==> config.mk <==
export PLATFORM = asap7
export DESIGN_NAME = key_debounce
export DESIGN_NICKNAME = d
export VERILOG_FILES = /design/src/rtl/elevator_pkg.sv /design/src/rtl/key_debounce_ch.sv /design/src/rtl/key_debounce.sv
export SDC_FILE = /design/constraint.sdc
export NUM_CORES = 1
export LEC_CHECK = 0
export ABC_CLOCK_PERIOD_IN_PS = 550
export BUFFER_PORTS_ARGS = -buffer_cell BUFx2_ASAP7_75t_R
export CAP_MARGIN = 20
export CORE_ASPECT_RATIO = 1.25
export CORE_MARGIN = 1
export CORE_UTILIZATION = 50
export CORNER = TC
export DETAILED_ROUTE_END_ITERATION = 12
export HOLD_SLACK_MARGIN = 2.0
export PLACE_DENSITY = 0.68
export SYNTH_ARGS = -nofsm -noshare
export SYNTH_HDL_FRONTEND = slang
export SYNTH_SLANG_ARGS = --single-unit
==> constraint.sdc <==
# times in ps, capacitances in fF
create_clock -name clk -period 550 [get_ports clk]
set_input_delay 55 -clock clk [delete_from_list [all_inputs] [get_ports clk]]
set_output_delay 55 -clock clk [all_outputs]
set_load 3 [all_outputs]
==> src/rtl/elevator_pkg.sv <==
// Shared elevator key constants: channel FSM states,
// default debounce length and key index map.
package elevator_pkg;

  typedef enum logic [1:0] {
    IDLE        = 2'd0,
    PRESS_CNT   = 2'd1,
    PRESSED     = 2'd2,
    RELEASE_CNT = 2'd3
  } deb_state_t;

  localparam int DEBOUNCE_DEFAULT = 1000000;
  localparam int SYNC_DEFAULT     = 2;
  localparam int N_KEYS_DEFAULT   = 8;

  localparam int KEY_HALL_UP_0  = 0;
  localparam int KEY_HALL_UP_1  = 1;
  localparam int KEY_HALL_DN_1  = 2;
  localparam int KEY_HALL_DN_2  = 3;
  localparam int KEY_CAR_0      = 4;
  localparam int KEY_CAR_1      = 5;
  localparam int KEY_DOOR_OPEN  = 6;
  localparam int KEY_DOOR_CLOSE = 7;

endpackage

==> src/rtl/key_debounce_ch.sv <==
// One key channel: synchroniser, counter FSM, pulse/level regs.
// Ports: clk, rst, raw in; pulse, level, pulse_set (next pulse) out.
module key_debounce_ch
  import elevator_pkg::*;
#(
  parameter int DEBOUNCE_CYCLES = DEBOUNCE_DEFAULT,
  parameter int SYNC_STAGES     = SYNC_DEFAULT
) (
  input  logic clk,
  input  logic rst,
  input  logic raw,
  output logic pulse,
  output logic level,
  output logic pulse_set
);

  localparam int CW = $clog2(DEBOUNCE_CYCLES + 1);
  localparam logic [CW-1:0] LAST = CW'(DEBOUNCE_CYCLES - 1);
  localparam logic [CW-1:0] ONE  = CW'(1);

  logic [SYNC_STAGES-1:0] sync_q;
  logic                   s;
  deb_state_t             state, state_d;
  logic [CW-1:0]          cnt, cnt_d;
  logic                   level_d;
  logic                   done;

  always_ff @(posedge clk) begin
    if (rst) sync_q <= '0;
    else     sync_q <= {sync_q[SYNC_STAGES-2:0], raw};
  end

  assign s    = sync_q[SYNC_STAGES-1];
  assign done = (cnt == LAST);

  always_comb begin
    state_d   = state;
    cnt_d     = cnt;
    level_d   = level;
    pulse_set = 1'b0;
    unique case (state)
      IDLE: begin
        cnt_d = s ? ONE : '0;
        if (s) state_d = PRESS_CNT;
      end
      PRESS_CNT: begin
        if (!s) begin
          state_d = IDLE;
          cnt_d   = '0;
        end else if (done) begin
          state_d   = PRESSED;
          pulse_set = 1'b1;
          level_d   = 1'b1;
          cnt_d     = '0;
        end else begin
          cnt_d = cnt + ONE;
        end
      end
      PRESSED: begin
        if (!s) begin
          state_d = RELEASE_CNT;
          cnt_d   = ONE;
        end
      end
      RELEASE_CNT: begin
        if (s) begin
          state_d = PRESSED;
          cnt_d   = '0;
        end else if (done) begin
          state_d = IDLE;
          level_d = 1'b0;
          cnt_d   = '0;
        end else begin
          cnt_d = cnt + ONE;
        end
      end
      default: begin
        state_d = IDLE;
        cnt_d   = '0;
      end
    endcase
  end

  always_ff @(posedge clk) begin
    if (rst) begin
      state <= IDLE;
      cnt   <= '0;
      level <= 1'b0;
      pulse <= 1'b0;
    end else begin
      state <= state_d;
      cnt   <= cnt_d;
      level <= level_d;
      pulse <= pulse_set;
    end
  end

endmodule

==> src/rtl/key_debounce.sv <==
// Debounces N_KEYS raw buttons into press pulses and levels.
// Ports: clk, rst, key_raw in; key_pulse, key_level, any_pulse out.
module key_debounce
  import elevator_pkg::*;
#(
  parameter int N_KEYS          = N_KEYS_DEFAULT,
  parameter int DEBOUNCE_CYCLES = DEBOUNCE_DEFAULT,
  parameter int SYNC_STAGES     = SYNC_DEFAULT
) (
  input  logic              clk,
  input  logic              rst,
  input  logic [N_KEYS-1:0] key_raw,
  output logic [N_KEYS-1:0] key_pulse,
  output logic [N_KEYS-1:0] key_level,
  output logic              any_pulse
);

  logic [N_KEYS-1:0] pulse_set;

  for (genvar i = 0; i < N_KEYS; i++) begin : g_ch
    key_debounce_ch #(
      .DEBOUNCE_CYCLES(DEBOUNCE_CYCLES),
      .SYNC_STAGES    (SYNC_STAGES)
    ) u_ch (
      .clk      (clk),
      .rst      (rst),
      .raw      (key_raw[i]),
      .pulse    (key_pulse[i]),
      .level    (key_level[i]),
      .pulse_set(pulse_set[i])
    );
  end

  // Built from the next-pulse bits so it lands with key_pulse.
  always_ff @(posedge clk) begin
    if (rst) any_pulse <= 1'b0;
    else     any_pulse <= |pulse_set;
  end

endmodule

==> impl_metrics.tcl, run 1 <==
set metrics [dict create \
    status "finished, final reports clean" \
    area_growth_pct 6.98 \
    endpoint_kind "register" \
    min_path_type "primary input to register" \
    cts-htree-levels 1 \
    io_pins 27 \
    die_h_um 20.7 \
    p_total_mw 0.828 \
    die_x_um 16.9 \
    worstReg2RegEnd "g_ch[2].u_ch.cnt[2]" \
    grt.overflow.total 0 \
    dieArea_um2 350 \
    gp_congestion 0.537 \
    yosys.area.top_type "DFFHQNx1" \
    grt_setup_unrepaired "false" \
    cap_violations 0 \
    synth_simple_gate_area_share_pct 33.6 \
    critPathBufInv 0 \
    cts_setup_buffers 0 \
    synth_seq_cells 209 \
    via_per_inst 6.97 \
    drt_wl_total_um 2040 \
    synth_area_leaders "DFFHQNx1, AND3x1, NAND2x1, OR3x1, XOR2x2" \
    ant_nets 0 \
    crit_slowest_cell "OA211x2" \
    fmax_ghz 2.76 \
    yosysSeqAreaShare_pct 43.8 \
    synth_xor_area_share_pct 5.76 \
    crit_start "g_ch[2].u_ch.cnt[16]" \
    cts_tree "built" \
    synth_compound_area_share_pct 11.4 \
    ir_drop_mv 2.16 \
    synth_comb_area_leader "simple AND/OR/NAND/NOR gates" \
    max_slew.worst_pin.slew_ps 136 \
    worst-path-stages 5 \
    initial_utilization_pct 51.1 \
    critical_path_class "register to register" \
    netlist-cell-type-count 33 \
    hold_violations 0 \
    slew_violations 0 \
    netlist_area_um2 139 \
    n_antenna_cell 0 \
    firstDrtPassIters 4 \
    cts_made_buffers 25 \
    wl_per_cell_um 1.68 \
    cts.clk_slew.worst_paths_ps 16 \
    cts.root.buffer_cell "BUFx4" \
    crit_end "g_ch[2].u_ch.cnt[2]" \
    p_per_area_nw_per_um2 5560 \
    slowest_delay_ps 75 \
    hpwl_um 1410 \
    p_leak_nw 135 \
    path_max_fanout 19 \
    via_count 8453 \
    crit_arrival_ps 451 \
    fin_skew_ps 6.55 \
    drc 0 \
    critical_path_required_ps 639 \
    rrSetupSlack_ps 187 \
    fin_setup_tns_ps 0 \
    grt_pass1_wl_um 3460 \
    fin_crit_sh_pct 65.9 \
    grt_max_degree 38 \
    synthAdderAreaFrac_pct 0 \
    rows 68 \
    clk_path_buf_depth 3 \
    cp_top_family "simple AND/OR/NAND/NOR gates" \
    period_needed_ps 363 \
    synth_top_area_share_pct 43.8 \
    drive_gt1_share_pct 26.6 \
    numPortBuffers 26 \
    groute.usage.overall_pct 7.04 \
    insertion_delay_ps 96 \
    yosysWarningCount 1 \
    avgSynthCellArea_um2 0.135 \
    synth_fp_nets 1045 \
    fin_nets 1069 \
    critical_path.cell_chain "OR3x1 -> OR5x1 -> OR5x1 -> OA211x2 -> OA211x2" \
    r2r-start "g_ch[2].u_ch.cnt[16]" \
    coreArea_um2 273 \
    setup_viol_count_final 0 \
    drt-initial-drc-count 130 \
    clock_sinks 209 \
    slew_headroom_pct 57.4 \
    r2r_cells 5 \
    synthCells 1035 \
    cp-start-kind "register" \
    grt_pass1_vias 8065 \
]
## through the flow
stage                     setup slack [ps]  util (%)  hold WS [ps]  area [um^2]  std cells
after floorplan                        206         -          48.9          139       1035
after global placement                 195      52.0          48.8          142       1152
after detailed placement               192      52.0          49.1          142       1152
after CTS                              187      54.6          7.98          149       1213
after global routing                   179      54.6          5.23          149       1213
final                                  187      54.6          11.7          149       1213
## how the worst min path moves through the flow
stage / start / endpoint / slack [ps] / depth (start not counted)
6_report: rst / g_ch[6].u_ch.pulse / 12 / 3
5_1_grt: key_raw[7] / g_ch[7].u_ch.sync_q[0] / 5 / 4
4_1_cts: key_raw[7] / g_ch[7].u_ch.sync_q[0] / 8 / 4
3_5_place_dp: g_ch[6].u_ch.sync_q[0] / g_ch[6].u_ch.sync_q[1] / 49 / 1
3_3_place_gp: g_ch[3].u_ch.sync_q[0] / g_ch[3].u_ch.sync_q[1] / 49 / 1
2_1_floorplan: g_ch[0].u_ch.sync_q[0] / g_ch[0].u_ch.sync_q[1] / 49 / 1
## layer usage
layer / part of all wire [%] / vias to the layer above / global-route usage, % / wire length [um]
M1: - / 3622 / - / -
M2: 41 / 4599 / 15.8 / 841
M3: 51 / 188 / 15.1 / 1050
M4: 5.1 / 44 / 1.59 / 105
M5: 2.3 / 0 / 1.57 / 47
M6: 0 / 0 / 0 / 0
M7: 0 / - / 0 / 0
## synthesized netlist by cell type
master      n
AO31x2      1
AND3x1    112
XOR2x2     37
OA21x2     16
OAI21x1    46
AND4x1     19
INVx1      91
OR5x1      18
OR3x1      73
AOI21x1    16
AO221x1     9
BUFx6f      2
AND5x1     13
AO32x1      2
AOI211x1    3
DFFHQNx1  209
AND2x2     56
AND3x2      8
AO21x1     15
AO33x2      1
AND2x4      4
AO211x2     4
NAND3x1     3
OA31x2      1
NOR3x1      4
OA211x2    17
XNOR2x2    13
NAND2x1    83
OR2x2      40
NOR2x1     35
AO22x1      1
BUFx2      45
OR4x1      38
## power by group
| group | total [mW] | internal [mW] | switching (mW) | leakage, nW |
|---|---|---|---|---|
| clock | 0.354 | 0.197 | 0.158 | 7.77 |
| combinational | 0.0163 | 0.00754 | 0.00868 | 81.2 |
| sequential | 0.458 | 0.454 | 0.00325 | 45.8 |
## cells by family after synthesis
group,after synthesis
AOI/OAI and AO/OA,132
xor gates and xnor gates,50
buffers and inverters,138
DFF,209
and+or+nand+nor,506
## flip-flops by register name (all words and copies together), names as in the netlist
| signal | flops |
|---|---|
| g_ch.u_ch.state | 16 |
| any_pulse | 1 |
| g_ch.u_ch.cnt | 160 |
| g_ch.u_ch.sync_q | 16 |
| g_ch.u_ch.pulse | 8 |
| g_ch.u_ch.level | 8 |
## cell type report
class / instances / area, um^2
repair buffers: 44 / 3.24
clock buffers: 44 / 6.02
well taps: 136 / 3.97
multi-input cells: 688 / 70.8
flip-flops and latches: 209 / 60.9
fillers: 1432 / 124
clock inverters: 1 / 0.0729
inverters: 91 / 3.98
## layout by cell type (no fill, tap or decap), drive strengths merged, types with 17 or more instances in the layout
cell type,synthesis,routed
AND2,60,60
AND3,120,120
AND4,19,19
BUF,47,88
DFFHQN,209,209
INV,91,92
NAND2,83,83
NOR2,35,35
OA211,17,17
OAI21,46,46
OR2,40,40
OR3,73,73
OR4,38,38
OR5,18,18
XOR2,37,37
## worst min-delay path, stage by stage
cell	delay [ps]
BUFx2	15
INVx1	22
AND3x1	24
## repair_timing
action | CTS | global route
hold endpoints to repair | 8 | 0
gates resized for setup | 0 | 0
hold buffers | 16 | 0
No activity file was read; power rests on OpenSTA's default activity.
==> inputs of run 2 (changes only) <==
ABC_CLOCK_PERIOD_IN_PS = 370   (was 550)
clock period = 370 ps   (was 550 ps; I/O delays follow)
==> run 2 against run 1 <==
Effect of this change: wire length fell by 0.59%; via count rose by 1.8%; global-route usage about the same; clock skew grew 0.50 ps; sequential share of layout area shrank 0.98 points; final cell count up 2.8%; utilization is 1.3 points higher; non-clock buffer count grew 34; final area increased by 2.5%; combinational power is 69% higher.
==> impl_metrics.tcl, run 2 (synthesized netlist as in run 1, its figures left out) <==
set metrics [dict create \
    critical_path_required_ps 450 \
    layout_commonest_cell "DFFHQNx1" \
    crit_top_cell "OR5x1" \
    endpoint_kind "register" \
    cp_top_family "simple AND/OR/NAND/NOR gates" \
    m3_length_um 1040 \
    fin_util_pct 56.0 \
    mostFrequentLayoutCells "DFFHQNx1, AND3x1, INVx1, NAND2x1, OR3x1" \
    ir_drop_mv 4.37 \
    wl_m4_um 122 \
    drive_gt1_share_pct 28.9 \
    numPortBuffers 26 \
    critPathBufInv 0 \
    grt_util_m3_pct 15.1 \
    crit_slowest_cell "OR5x1" \
    cts.root.buffer_cell "BUFx4" \
    period_needed_ps 354 \
    slew_headroom_pct 61.5 \
    rows 68 \
    io_pins 27 \
    p_comb_share_pct 2.2 \
    r2r_cells 6 \
    n_antenna_cell 0 \
    grt.overflow.total 0 \
    initial_utilization_pct 51.1 \
    p_leak_nw 142 \
    fmax_ghz 2.83 \
    insertion_delay_ps 97 \
    hpwl_um 1430 \
    internal_power_mw 1.03 \
    grt_max_degree 40 \
    crit_start "g_ch[7].u_ch.cnt[8]" \
    firstDrtPassIters 2 \
    setup_viol_count_final 0 \
    critical_path_class "register to register" \
    path_max_fanout 5 \
    cts-htree-levels 1 \
    clkPwrFrac_pct 44.5 \
    rrSetupSlack_ps 16 \
    min_path_type "primary input to register" \
    largest_reg_flops 160 \
    grt.busiest_layer "M2" \
    hold_violations 0 \
    status "finished, final reports clean" \
    crit_arrival_ps 433 \
    grt_pass1_wl_um 3490 \
    coreArea_um2 273 \
    clock_sinks 209 \
    slowest_delay_ps 66 \
    worstReg2RegEnd "g_ch[7].u_ch.cnt[19]" \
    wl_per_cell_um 1.63 \
    ant_nets 0 \
    slew_violations 0 \
    max_slew.worst_pin.slew_ps 123 \
    cts.clk_slew.worst_paths_ps 15 \
    die_x_um 16.9 \
    top_register "g_ch.u_ch.cnt" \
    drt-initial-drc-count 185 \
    dieArea_um2 350 \
    swShare_pct 19.4 \
    groute.usage.overall_pct 7.04 \
    drc 0 \
    clk_path_buf_depth 3 \
    pwr-share-seq_pct 53.3 \
    critical_path.cell_chain "OR5x1 -> OR5x1 -> OR5x1 -> OR4x1 -> XOR2x2 -> AND2x4" \
    reg_top3 "g_ch.u_ch.cnt: 160 flops, g_ch.u_ch.state: 16 flops, g_ch.u_ch.sync_q: 16 flops" \
    use_m2_pct 16.0 \
    area_growth_pct 9.62 \
    die_h_um 20.7 \
    fin_crit_sh_pct 95.6 \
    fin_nets 1104 \
    cts_made_buffers 26 \
    fin_setup_tns_ps 0 \
    use_m4_pct 1.67 \
    worst-path-stages 6 \
    cp-start-kind "register" \
    via_count 8609 \
    fin_skew_ps 7.05 \
    via_per_inst 6.90 \
    cap_violations 0 \
    m2_length_um 837 \
    p_per_area_nw_per_um2 8360 \
    drt_wl_total_um 2030 \
    cts_tree "built" \
    r2r-start "g_ch[7].u_ch.cnt[8]" \
    fillers 1379 \
    crit_end "g_ch[7].u_ch.cnt[19]" \
    gp_congestion 0.543 \
    switchingPower_mw 0.248 \
    grt_setup_unrepaired "false" \
    grt_pass1_vias 8311 \
    hold_buffers 25 \
    post_cts_resized 0 \
    cts_setup_buffers 0 \
]
run 2: worst min path at each step:
stage                      startpoint                      to  cells after the start
4_1_cts                           rst      g_ch[6].u_ch.pulse                      4
2_1_floorplan              key_raw[0]  g_ch[0].u_ch.sync_q[0]                      1
6_report                          rst      g_ch[6].u_ch.pulse                      4
3_3_place_gp   g_ch[3].u_ch.sync_q[0]  g_ch[3].u_ch.sync_q[1]                      1
3_5_place_dp   g_ch[0].u_ch.sync_q[0]  g_ch[0].u_ch.sync_q[1]                      1
5_1_grt                           rst      g_ch[2].u_ch.pulse                      4
run 2: cell type report:
cell class / count / area (um^2) / share of cell area [%]
repair buffers: 78 / 6.25 / 4.10
multi-input cells: 688 / 70.8 / 46.4
flip-flops and latches: 209 / 60.9 / 39.9
well taps: 136 / 3.97 / 2.60
clock buffers: 45 / 6.75 / 4.42
inverters: 91 / 3.98 / 2.61
run 2: tightest hold or removal path, stage by stage:
cell    delay, ps
BUFx2          14
BUFx2          20
INVx1          20
AND3x1         22
run 2: metrics by stage:
stage	worst slack (ps)	total power, mW	cells	hold WS (ps)	area, um^2
finish	16.5	1.28	1247	5.05	153
floorplan	26.0	0.720	1035	43.0	139
CTS	16.7	1.29	1247	2.04	153
detailed placement	20.6	0.725	1177	49.2	144
global route	9.15	1.31	1247	2.22	153
global placement	25.7	0.725	1177	48.9	144
run 2: power groups by stage:
stage | combinational (mW) | sequential, mW | clock, mW
final | 0.0275 | 0.681 | 0.568
after global routing | 0.0293 | 0.679 | 0.599
after CTS | 0.0277 | 0.681 | 0.578
after detailed placement | 0.0234 | 0.702 | 0
after global placement | 0.0232 | 0.702 | 0
after floorplan | 0.0187 | 0.701 | 0
run 2: per-layer routing:
| metal | vias to the layer above | share of wire [%] |
|---|---|---|
| M7 | - | 0 |
| M6 | 0 | 0 |
| M5 | 0 | 1.6 |
| M4 | 33 | 6.0 |
| M3 | 235 | 51 |
| M2 | 4650 | 41 |
| M1 | 3691 | - |
==> inputs of run 3 (changes only) <==
ABC_AREA = 1   (was unset)
ABC_CLOCK_PERIOD_IN_PS = 310   (was 370)
PLACE_DENSITY = 0.71   (was 0.68)
clock period = 310 ps   (was 370 ps; I/O delays follow)
==> run 3 against run 2 <==
Effect of this change: sequential cell count is the same; non-clock buffer count grew 23; count of clock-buffer cells in the layout shrank 2; utilization shrank 0.80 points; first-iteration DRC count shrank 18%; sequential share of layout area shrank 6.4 points; worst setup slack lost 1.7 ps; final cell count grew 26%; critical endpoint is now g_ch[0].u_ch.cnt[19].
==> impl_metrics.tcl, run 3 <==
set metrics [dict create \
    status "finished, final reports clean" \
    synth_area_leaders "DFFHQNx1, NAND2x1, NOR2x1, INVx1, AND3x4" \
    slew_headroom_pct 73.3 \
    path_max_fanout 8 \
    synth.most_common_cell "DFFHQNx1" \
    critPathBufInv 2 \
    regArea_um2 60.9 \
    cts_made_buffers 25 \
    n_antenna_cell 0 \
    min_path_type "primary input to register" \
    die_h_um 22.4 \
    io_pins 27 \
    mostFrequentLayoutCells "DFFHQNx1, INVx1, NAND2x1, NOR2x1, AND3x1" \
    p_leak_nw 163 \
    crit_top_cell "INVx1" \
    die_x_um 18.3 \
    yosysWarningCount 1 \
    synth_fp_nets 1319 \
    period_needed_ps 295 \
    critical_path_class "register to register" \
    place_area_um2 173 \
    netlist_area_um2 167 \
    drt_wl_total_um 2340 \
    hold_violations 0 \
    yosysSeqAreaShare_pct 36.6 \
    cp_top_family "simple AND/OR/NAND/NOR gates" \
    ys.flop_type "DFFHQNx1" \
    cts-htree-levels 1 \
    wl_per_cell_um 1.50 \
    multi_input_area_um2 91.5 \
    rows 75 \
    fmax_ghz 3.39 \
    synth_top_area_share_pct 36.6 \
    fin_crit_sh_pct 95.2 \
    critical_path_required_ps 394 \
    rrSetupSlack_ps 15 \
    p_per_area_nw_per_um2 8520 \
    ir_drop_mv 5.66 \
    reg_top3 "g_ch.u_ch.cnt: 160 flops, g_ch.u_ch.state: 16 flops, g_ch.u_ch.sync_q: 16 flops" \
    final_area_um2 182 \
    initial_utilization_pct 50.6 \
    groute.usage.overall_pct 7.03 \
    worst-path-stages 8 \
    grt.overflow.total 0 \
    top_register "g_ch.u_ch.cnt" \
    drc 0 \
    grt_pass1_vias 9835 \
    fin_skew_ps 7.17 \
    numPortBuffers 26 \
    endpoint_kind "register" \
    area_growth_pct 9.11 \
    whs_ps 9.52 \
    post_cts_resized 0 \
    synthCells 1309 \
    yosys.area.top_type "DFFHQNx1" \
    ys_top_cells_by_count "DFFHQNx1, INVx1, NAND2x1" \
    clk_path_buf_depth 3 \
    crit_arrival_ps 379 \
    dieArea_um2 410 \
    max_slew.worst_pin.slew_ps 85.3 \
    setup_viol_count_final 0 \
    layout_commonest_cell "DFFHQNx1" \
    grt_pass1_wl_um 4060 \
    synth_seq_cells 209 \
    hpwl_um 1770 \
    drt-initial-drc-count 152 \
    fin_nets 1409 \
    hold_depth 4 \
    async_flop_share_pct 0 \
    gp_congestion 0.529 \
    fillers 1667 \
    largest_reg_flops 160 \
    r2r_cells 8 \
    cap_violations 0 \
    grt_max_degree 25 \
    avgSynthCellArea_um2 0.127 \
    ant_nets 0 \
    cts.root.buffer_cell "BUFx4" \
    critical_path.cell_chain "INVx1 -> AND3x1 -> INVx1 -> NAND2x1 -> NOR3x1 -> AND4x1 -> AND2x2 -> NOR2x2" \
    fin_setup_tns_ps 0 \
    clock_sinks 209 \
    crit_slowest_cell "DFFHQNx1" \
    slowest_delay_ps 62 \
    coreArea_um2 329 \
    firstDrtPassIters 3 \
    via_count 9861 \
    drive_gt1_share_pct 26.9 \
    cts_tree "built" \
    cp-start-kind "register" \
    slew_violations 0 \
    via_per_inst 6.30 \
    insertion_delay_ps 98 \
    grt_setup_unrepaired "false" \
    cts.clk_slew.worst_paths_ps 16 \
    netlist-cell-type-count 42 \
]
==> run 3: cell types whose count changed after synthesis, sizes merged, moves of 27 or more <==
cell and change:
NOR2 +126, INV +135, NAND2 +105, OR3 -46, OR4 -27, XOR2 -31
==> run 3: cell type report <==
| type | count | share of cell area, % |
|---|---|---|
| inverter | 226 | 5.66 |
| multi-input combinational | 836 | 50.4 |
| timing repair buffer | 101 | 4.51 |
| tap | 150 | 2.41 |
| sequential | 209 | 33.5 |
| clock buffer | 43 | 3.49 |
==> run 3: report_power, final <==
| part | switching (mW) | total [mW] | internal [mW] |
|---|---|---|---|
| Combinational | 0.0359 | 0.0677 | 0.0316 |
| Sequential | 0.00920 | 0.822 | 0.812 |
| Clock | 0.280 | 0.658 | 0.377 |
| Total | 0.326 | 1.55 | 1.22 |
==> run 3: layer usage <==
layer / up-vias / global-route usage [%] / routed length, um
M1: 4319 / - / -
M2: 5303 / 15.3 / 959
M3: 197 / 15.7 / 1220
M4: 42 / 1.29 / 108
M5: 0 / 1.66 / 54
M6: 0 / 0 / 0
M7: - / 0 / 0
==> run 3: stage by stage <==
| stage | setup slack (ps) | power, mW | instances | utilization [%] |
|---|---|---|---|---|
| after floorplan | 16.9 | 0.898 | 1309 | - |
| after global placement | 15.3 | 0.908 | 1488 | 52.5 |
| after detailed placement | 10.6 | 0.909 | 1488 | 52.5 |
| after CTS | 13.9 | 1.56 | 1564 | 55.2 |
| after global routing | 1.79 | 1.59 | 1565 | 55.2 |
| final | 14.8 | 1.55 | 1565 | 55.2 |
==> run 3: path summary, 6_finish.rpt <==
path / endpoint / start
min: g_ch[2].u_ch.cnt[0] / rst
max: g_ch[0].u_ch.cnt[19] / g_ch[0].u_ch.state[1]
min reg2reg: g_ch[5].u_ch.sync_q[1] / g_ch[5].u_ch.sync_q[0]
max reg2reg: g_ch[0].u_ch.cnt[19] / g_ch[0].u_ch.state[1]
==> run 3: what timing repair did <==
action / in CTS / in global routing
endpoints found under the hold margin: 31 / 1
setup buffers: 0 / 0
hold buffers: 33 / 1
==> run 3: cells by family (layout without fill, tap and decap cells) <==
family,Yosys count,after routing,synth area share (%)
flip-flops,209,209,36.6
XOR/XNOR,14,14,1.36
AO/OA/AOI/OAI,163,163,11.3
buffers and inverters,264,370,8.42
AND/OR/NAND/NOR,659,659,42.3
==> run 3: worst reg2reg max path, stage by stage (launching register included) <==
cell and delay (ps):
DFFHQNx1 62, INVx1 21, AND3x1 51, INVx1 32, NAND2x1 20, NOR3x1 29, AND4x1 31, AND2x2 27
NOR2x2 10
